--- config.mk ---
export PLATFORM = ihp-sg13g2
export DESIGN_NAME = dmem_responder
export DESIGN_NICKNAME = d
export VERILOG_FILES = /design/src/rtl/dmem_pkg.sv /design/src/rtl/dmem_ram.sv /design/src/rtl/dmem_responder.sv
export SDC_FILE = /design/constraint.sdc
export NUM_CORES = 2
export LEC_CHECK = 0
export BUFFER_PORTS_ARGS = -buffer_cell sg13g2_buf_2
export CORE_ASPECT_RATIO = 0.5
export CORE_MARGIN = 20
export CORE_UTILIZATION = 45
export CTS_BUF_LIST = sg13g2_buf_8 sg13g2_buf_16
export CTS_CLUSTER_DIAMETER = 120
export CTS_CLUSTER_SIZE = 8
export DETAILED_ROUTE_END_ITERATION = 10
export GPL_TIMING_DRIVEN = 0
export REMOVE_ABC_BUFFERS = 1
export SLEW_MARGIN = 25
export SYNTH_ARGS = -nofsm -noshare
export SYNTH_HDL_FRONTEND = slang
export SYNTH_SLANG_ARGS = --single-unit
export TNS_END_PERCENT = 10
--- constraint.sdc ---
create_clock -name clk -period 2.9 [get_ports clk]
set_input_delay 0.29 -clock clk [delete_from_list [all_inputs] [get_ports clk]]
set_output_delay 0.29 -clock clk [all_outputs]
set_load 0.03 [all_outputs]
--- src/rtl/dmem_pkg.sv ---
// Shared types and helpers for the data-side memory responder.
// Holds the FSM state encoding, default tohost constants and the byte-lane merge.
package dmem_pkg;

    typedef enum logic [1:0] {
        S_IDLE = 2'd0,
        S_WAIT = 2'd1,
        S_RESP = 2'd2
    } dmem_state_t;

    localparam logic [31:0] TOHOST_ADDR_DEFAULT = 32'd84;
    localparam logic [31:0] PASS_VALUE_DEFAULT  = 32'd7;

    // Lanes with be[i] set take new_word, the rest keep old_word.
    function automatic logic [31:0] be_merge(input logic [31:0] old_word,
                                             input logic [31:0] new_word,
                                             input logic [3:0]  be);
        logic [31:0] merged;
        merged = old_word;
        for (int i = 0; i < 4; i++) begin
            if (be[i]) begin
                merged[8*i +: 8] = new_word[8*i +: 8];
            end
        end
        return merged;
    endfunction

endpackage

--- src/rtl/dmem_ram.sv ---
// Word-organised RAM: synchronous byte-enabled write, combinational read, no reset.
// Read and write share one word address.
module dmem_ram
    import dmem_pkg::*;
#(
    parameter int unsigned DEPTH_WORDS = 64,
    parameter int unsigned AW          = (DEPTH_WORDS > 1) ? $clog2(DEPTH_WORDS) : 1
) (
    input  logic          clk,
    input  logic          we,
    input  logic [AW-1:0] addr,
    input  logic [31:0]   wdata,
    input  logic [3:0]    be,
    output logic [31:0]   rdata
);

    logic [31:0] mem [DEPTH_WORDS];

    always_ff @(posedge clk) begin
        if (we) begin
            mem[addr] <= be_merge(mem[addr], wdata, be);
        end
    end

    assign rdata = mem[addr];

endmodule

--- src/rtl/dmem_responder.sv ---
// Load/store responder with programmable wait states, error checking and a tohost
// register that turns the core's final store into sticky done/pass outputs.
module dmem_responder
    import dmem_pkg::*;
#(
    parameter int unsigned DEPTH_WORDS = 64,
    parameter int unsigned WAIT        = 2,
    parameter logic [31:0] TOHOST_ADDR = TOHOST_ADDR_DEFAULT,
    parameter logic [31:0] PASS_VALUE  = PASS_VALUE_DEFAULT
) (
    input  logic        clk,
    input  logic        reset,
    input  logic        req_valid,
    output logic        req_ready,
    input  logic        req_we,
    input  logic [31:0] req_addr,
    input  logic [31:0] req_wdata,
    input  logic [3:0]  req_be,
    output logic        rsp_valid,
    output logic [31:0] rsp_rdata,
    output logic        rsp_err,
    output logic        done,
    output logic        pass,
    output dmem_state_t fsm_state
);

    // Handshake: a request transfers on a rising edge where req_valid && req_ready;
    // req_ready is high only in IDLE outside reset, and rsp_valid is a one-cycle
    // strobe with no backpressure.

    localparam int unsigned AW        = (DEPTH_WORDS > 1) ? $clog2(DEPTH_WORDS) : 1;
    localparam logic [31:0] RAM_BYTES = 32'(4 * DEPTH_WORDS);
    localparam logic [3:0]  WAIT_CNT  = 4'(WAIT);

    dmem_state_t state_q, state_d;
    logic [3:0]  cnt_q;
    logic        cap_we;
    logic [31:0] cap_addr;
    logic [31:0] cap_wdata;
    logic [3:0]  cap_be;
    logic [31:0] tohost_q;
    logic        done_q;
    logic        pass_q;
    logic [31:0] rdata_q;
    logic        err_q;

    logic        accept;
    logic        commit;
    logic        op_we;
    logic [31:0] op_addr;
    logic [31:0] op_wdata;
    logic [3:0]  op_be;
    logic        op_err;
    logic        op_tohost;
    logic        ram_we;
    logic [31:0] ram_rdata;

    assign req_ready = (state_q == S_IDLE) && !reset;
    assign accept    = req_valid && req_ready;

    // With zero wait states the commit happens on the accept edge itself, so the
    // operation comes straight from the request inputs instead of the capture regs.
    assign op_we    = (state_q == S_IDLE) ? req_we    : cap_we;
    assign op_addr  = (state_q == S_IDLE) ? req_addr  : cap_addr;
    assign op_wdata = (state_q == S_IDLE) ? req_wdata : cap_wdata;
    assign op_be    = (state_q == S_IDLE) ? req_be    : cap_be;

    assign op_err    = (op_addr[1:0] != 2'b00) ||
                       ((op_addr >= RAM_BYTES) && (op_addr != TOHOST_ADDR));
    assign op_tohost = !op_err && (op_addr == TOHOST_ADDR);

    always_comb begin
        state_d = state_q;
        case (state_q)
            S_IDLE: begin
                if (accept) begin
                    state_d = (WAIT == 0) ? S_RESP : S_WAIT;
                end
            end
            S_WAIT: begin
                if (cnt_q <= 4'd1) begin
                    state_d = S_RESP;
                end
            end
            S_RESP:  state_d = S_IDLE;
            default: state_d = S_IDLE;
        endcase
    end

    assign commit = (state_d == S_RESP) && (state_q != S_RESP) && !reset;
    assign ram_we = commit && op_we && !op_err && !op_tohost;

    dmem_ram #(
        .DEPTH_WORDS(DEPTH_WORDS),
        .AW         (AW)
    ) u_ram (
        .clk  (clk),
        .we   (ram_we),
        .addr (op_addr[AW+1:2]),
        .wdata(op_wdata),
        .be   (op_be),
        .rdata(ram_rdata)
    );

    always_ff @(posedge clk) begin
        if (reset) begin
            state_q   <= S_IDLE;
            cnt_q     <= 4'd0;
            cap_we    <= 1'b0;
            cap_addr  <= 32'd0;
            cap_wdata <= 32'd0;
            cap_be    <= 4'd0;
            tohost_q  <= 32'd0;
            done_q    <= 1'b0;
            pass_q    <= 1'b0;
            rdata_q   <= 32'd0;
            err_q     <= 1'b0;
        end else begin
            state_q <= state_d;
            if (accept) begin
                cap_we    <= req_we;
                cap_addr  <= req_addr;
                cap_wdata <= req_wdata;
                cap_be    <= req_be;
                cnt_q     <= WAIT_CNT;
            end else if (state_q == S_WAIT) begin
                cnt_q <= cnt_q - 4'd1;
            end
            if (commit) begin
                err_q   <= op_err;
                rdata_q <= (op_err || op_we) ? 32'd0 :
                           (op_tohost ? tohost_q : ram_rdata);
                if (op_we && op_tohost) begin
                    tohost_q <= op_wdata;
                    if (!done_q) begin
                        done_q <= 1'b1;
                        pass_q <= (op_wdata == PASS_VALUE);
                    end
                end
            end else begin
                rdata_q <= 32'd0;
                err_q   <= 1'b0;
            end
        end
    end

    assign rsp_valid = (state_q == S_RESP);
    assign rsp_rdata = rdata_q;
    assign rsp_err   = err_q;
    assign done      = done_q;
    assign pass      = pass_q;
    assign fsm_state = state_q;

endmodule
Word-level counts from Yosys, hierarchy flattened
Memories as Yosys holds them, arrays and structs flattened.
Cells that the tools add are included.

word-level totals
  logic and storage cells = 68
  memories kept = 1
  bits in writable memories = 2048
  register bits after elaboration = 142
  input bits = 72

memories
  name       depth  bits a word  read ports  clocked after Yosys merged registers in  wr ports  RTL line        text
  u_ram.mem  64     32           1           0                                        1         dmem_ram.sv:17  logic [31:0] mem [DEPTH_WORDS];

operators by class
  muxes and demuxes = 20
  bitwise gates (word level) = 2
  equality and inequality tests = 7
  add/sub/neg operators = 1
  $lt $le $gt $ge = 2
  reductions and logical operators = 23

operators with widths
  operator             count
  $mux 32              3
  $mux 8               8
  $eq 32x3->1 const B  1
  $eq 32x7->1 const B  1
  $ge 32x9->1 const B  1
  $ne 32x7->1 const B  1
  $logic_and 1x1->1    10
  $mux 2               4
  $eq 2x2->1 const B   2
  $le 4x1->1 const B   1
  $mux 4               1
  $pmux 2 s2           1
  $reduce_bool 2->1    2
  $reduce_or 2->1      2
  $sub 4x1->4 const B  1
  $logic_not 1->1      3
  $mux 1               3
  $reduce_and 3->1     1
  $reduce_or 3->1      1
  $eq 2x1->1 const B   1
  $logic_not 2->1      1
  $logic_or 1x1->1     2
  $ne 2x2->1 const B   1
  $not 1->1            2
  $reduce_and 2->1     1

Logic depth before layout (Yosys ltp)
  word-level depth = 13
  gate-level depth with buffers = 17

By module
From an unflattened synthesis, not the netlist that was laid out.

unflattened totals
  cell total of the unflattened synthesis = 10790
  area total of the unflattened synthesis = 201858.8 sq um

modules (own cells, without submodules)
  module          cells an instance  seq. area each (sq um)  instances  area an instance (sq um)
  dmem_ram        10044              100329.1                1          188673.6
  dmem_responder  746                6956.4                  1          13185.2

Worst setup path before layout
OpenSTA, ideal clock, no wires.

  path type = register to register
  start = register state_q[0] (netlist: fsm_state[0])
  end = memory u_ram.mem[10][20]
  setup slack = 0.723 ns
  cell stages (with the launch flop) = 17
  data arrival time = 2.056 ns
  path buffers = 7
  library setup time = 0.121 ns
  cells stage by stage = dfrbpq_1 -> buf_16 -> or2_2 -> buf_16 -> buf_16 -> mux2_1 -> buf_4 -> buf_16 -> mux2_1 -> a22oi_1 -> nand3_1 -> a221oi_1 -> nand4_1 -> o21ai_1 -> buf_8 -> buf_16 -> o21ai_1

between the ends
  longest elaborated chain between the ends = 13
  elaborated cells on any way between the ends = 32
  those cells by class = 1 x order compare; 5 x eq/ne; 11 x mux; 14 x reduce/logical; 1 x memory

RTL lines
  element                                               RTL line               text
  start, declared                                       dmem_responder.sv:35   dmem_state_t state_q, state_d;
  start signal, assigned                                dmem_responder.sv:119  state_q <= state_d;
  branches (longest 13 deep; another with $ge 32x9->1)  -
  end, declared                                         dmem_ram.sv:17

Parallel ways; which one is timed is not known. The select of a mux whose other input is x is not followed.

Worst setup path after layout
  start = register cap_addr[4]
  end = register tohost_q[18]

between the ends
  longest elaborated chain between the ends = 8
  elaborated cells on any way between the ends = 10
  those cells by class = 1 x order compare; 2 x eq/ne; 1 x mux; 6 x reduce/logical

RTL lines
  element                                     RTL line               text
  start, declared                             dmem_responder.sv:38   logic [31:0] cap_addr;
  start signal, assigned                      dmem_responder.sv:122  cap_addr <= req_addr;
  $mux 32 *                                   dmem_responder.sv:64   assign op_addr = (state_q == S_IDLE) ? req_addr : cap_addr;
  $ge 32x9->1 or $ne 32x7->1 (tied branches)  dmem_responder.sv:69   ((op_addr >= RAM_BYTES) && (op_addr != TOHOST_ADDR));
  $logic_and 1x1->1                           dmem_responder.sv:69
  $logic_or 1x1->1                            dmem_responder.sv:68   assign op_err = (op_addr[1:0] != 2'b00) ||
  $logic_not 1->1                             dmem_responder.sv:70   assign op_tohost = !op_err && (op_addr == TOHOST_ADDR);
  $logic_and 1x1->1 *                         dmem_responder.sv:70
  $logic_and 1x1->1 *                         dmem_responder.sv:133  if (op_we && op_tohost) begin
  $reduce_and 2->1 (no source line) *         -
  end signal, assigned                        dmem_responder.sv:134  tohost_q <= op_wdata;
  end, declared                               dmem_responder.sv:41   logic [31:0] tohost_q;

Every way passes the cells marked *; elsewhere a longest branch is shown, timed or not.
A chain may end at the register's enable or synchronous reset.

==> run_results.csv <==
group,metric,value,unit
floorplan,core,416900,um^2
placement,gp_congestion,0.4537,
clock_network,cts_root_buf,"buf_16",
route,ant_nets,0,
synth,synthTopCellsByCount,"nand2_1, o21ai_1, dfrbpq_1",
floorplan,die_x,959.8,um
route,routed_wl,619.6,mm
synth,ys_seq_area_frac,0.5555,
synth,yosys_warnings,2,
final_layout,layout.nets,13770,
timing,slew_headroom,0.6225,
route,drc_errors,0,
synth,synth_top_area_share,0.5555,
critical_path,criticalPathCategory,"register to register",
clock_network,insertion_delay,440,ps
power,p_total,79.03,mW
timing,fmax,0.2735,GHz
critical_path,worstPathRequired,3190,ps
floorplan,dieArea,479800,um^2
power,p_leak,13270,nW
final_layout,area_delta_synth_final,21.63,%
timing,layout_setup_ws,-755.8,ps
global_route,grt_pass1_wl,822.0,mm
min_path,hold_depth,3,
run,cap_violations,0,
timing,rsz0062_at_grt,"yes",
route,via_count,94190,
power,p_per_area,341.4,nW/um^2
synth,ys_ff_latch,2158,
clock_network,cts_buffers,343,
global_route,grt_start_max_net_pins,9,
timing,setup_violations,2067,
synth,yosysUniqueCellTypes,36,
min_path,hp-class,"input port to register",
timing,finalClockSkew,15.20,ps
run_status,outcome,"finished, violations left",
route,wl_per_cell,44.97,um
floorplan,rows,120,
route,drt_iter0_drc,9936,
clock_network,clk_path_buf_depth,4,
final_layout,fill_cells,21780,
timing,period_minus_slack,3656,ps
run_status,violations,"max-fanout violations, negative setup slack",
critical_path,cp-start-kind,"register",
synth,synth_area,190300,um^2
synth,synth_most_common_cell,"nand2_1",
floorplan,io_pins,111,
critical_path,rr_startpoint,"cap_addr[4]",
clock_network,cts.htree.levels,6,
critical_path,critPathCaptureType,"register",
synth,yosysTopAreaCell,"dfrbpq_1",
global_route,grt_usage,0.1570,
floorplan,die_y,499.9,um
global_route,grt_pass1_vias,85160,
clock_network,clk_pin_slew,30,ps
timing,worst_pin_slew,946.6,ps
min_path,holdCritStartpoint,"req_valid",
timing,finalMaxSlewViolations,0,
timing,finalCritPeriodShare,1.261,
placement,hpwl,472.2,mm
floorplan,tap_cells,0,
synth,synthCells,10120,
timing,whs,158.3,ps
synth,synth-main-ff-cell,"dfrbpq_1",
global_route,grt-ovfl-total,0,
global_route,antenna_found_initial,24,
clock_network,cts_tree,"built",
power,ir_drop,15.18,mV
floorplan,start_util,0.4565,
synth,synth_area_leaders,"dfrbpq_1, o21ai_1, nand2_1, mux2_1, a22oi_1",
timing,drv_fanout,1,
critical_path,critPathMaxFanout,8,
route,firstDrtPassIters,5,
synth,syn_avg_cell_area,18.81,um^2
route,avgViaCountPerCell,6.836,
min_path,hold_end,"fsm_state[0]",
timing,finalHoldViolations,0,
final_layout,drive_above_1_share,0.1082,
critical_path,rr_endpoint,"tohost_q[18]",
clock_network,cts_sinks,2158,
critical_path,r2r_cells,19,
critical_path,regToRegSetupSlack,-760,ps
placement,portBuffers,110,
critical_path,crit_arrival,3940,ps
-- power breakdown --
part	switching, mW	internal, mW
clock	9.99	19.7
sequential	0.0471	40.5
combinational	5.46	3.35
-- per-stage QoR --
stage | std cells | worst slack [ps] | util | instance area (um^2) | TNS, ps
2_1_floorplan | 11190 | -3509 | - | 186200 | -6397010
3_3_place_gp | 11300 | -11610 | 0.4491 | 187200 | -
3_5_place_dp | 12950 | -4990 | 0.4779 | 199300 | -7993030
4_1_cts | 13560 | -820.8 | 0.5383 | 224400 | -1225400
5_1_grt | 13750 | -890.4 | 0.5549 | 231400 | -1147530
6_report | 13780 | -755.8 | 0.5553 | 231500 | -957870
-- how the worst max path moves through the flow --
stage                            start                 to  depth (start not counted)
after floorplan           fsm_state[0]    u_ram.mem[0][3]                          9
after global placement    fsm_state[0]   u_ram.mem[9][26]                          9
after detailed placement  fsm_state[0]  u_ram.mem[61][26]                         25
after CTS                 fsm_state[0]  u_ram.mem[29][26]                         24
after global routing      fsm_state[0]  u_ram.mem[29][26]                         24
final                      cap_addr[4]       tohost_q[18]                         19
-- cell usage in the layout (no fill, tap or decap), drive strengths merged --
cell / n
antennanp: 32
nand3: 101
a21o: 66
nand2: 2310
a21oi: 131
nor2b: 33
and2: 39
nand4: 82
mux2: 476
a221oi: 120
buf: 2493
nand3b: 3
nand2b: 220
o21ai: 2168
dfrbpq: 2158
dlygate4sd3: 66
nor4: 39
and4: 5
nor3: 58
or4: 3
inv: 22
or2: 127
or3: 12
a22oi: 710
nor2: 137
and3: 7
tiehi: 2158
xnor2: 2
-- sequential cells by signal (all words and copies together) (netlist names) --
register,cells
u_ram.mem,2016
cap_addr,32
cap_wdata,32
rsp_rdata,32
tohost_q,32
cap_be,4
cnt_q,4
fsm_state,2
cap_we,1
done,1
pass,1
rsp_err,1
-- repair_timing --
action / 4_1_cts / 5_1_grt
endpoints found under the setup margin: 2139 / 2081
pin swaps: 121 / 119
setup buffers: 185 / 206
gates resized for setup: 936 / 706
hold buffers: 66 / 0
endpoints found under the hold margin: 66 / 0
-- worst max-delay path: stages (launching register included) --
cell	delay [ps]
dfrbpq_1	180
buf_1	170
buf_1	200
nor2b_1	170
mux2_2	250
buf_8	120
buf_16	80
buf_4	160
nand2_1	120
nor2_1	100
nor2b_1	120
buf_2	210
buf_2	250
nor2b_1	200
buf_2	240
buf_1	220
buf_2	220
buf_1	240
nor2_1	80
nor3_1	140
-- per-layer routing --
layer / wire (um) / track usage / vias to the layer above
Metal4: 76620 / 0.03148 / 517
Metal5: 10990 / 0.007528 / -
Metal1: - / - / 41980
Metal2: 251800 / 0.3329 / 45270
Metal3: 280200 / 0.2639 / 6425
-- cell families (layout without fill, tap and decap cells) --
group / after synthesis / count (layout) / share of synthesized area
AOI/OAI and AO/OA: 3195 / 3195 / 0.1636
and+or+nand+nor: 3176 / 3176 / 0.1309
DFF: 2158 / 2158 / 0.5555
buffers and inverters: 1113 / 2581 / 0.1044
muxes: 476 / 476 / 0.04539
xor gates and xnor gates: 2 / 2 / 0.0001525
other: 1 / 2190 / 0.00003813
-- layout make-up --
type	instances	area [um^2]	area share
tie cells	2158	15660	0.06765
repair buffers	2166	27090	0.1170
clock inverters	2	10.89	0.00004702
flip-flops and latches	2158	105700	0.4566
diodes	32	174.2	0.0007524
inverters	20	108.9	0.0004702
clock buffers	393	17830	0.07700
multi-input cells	6849	64920	0.2804
Power figures use the tool's default switching activity.
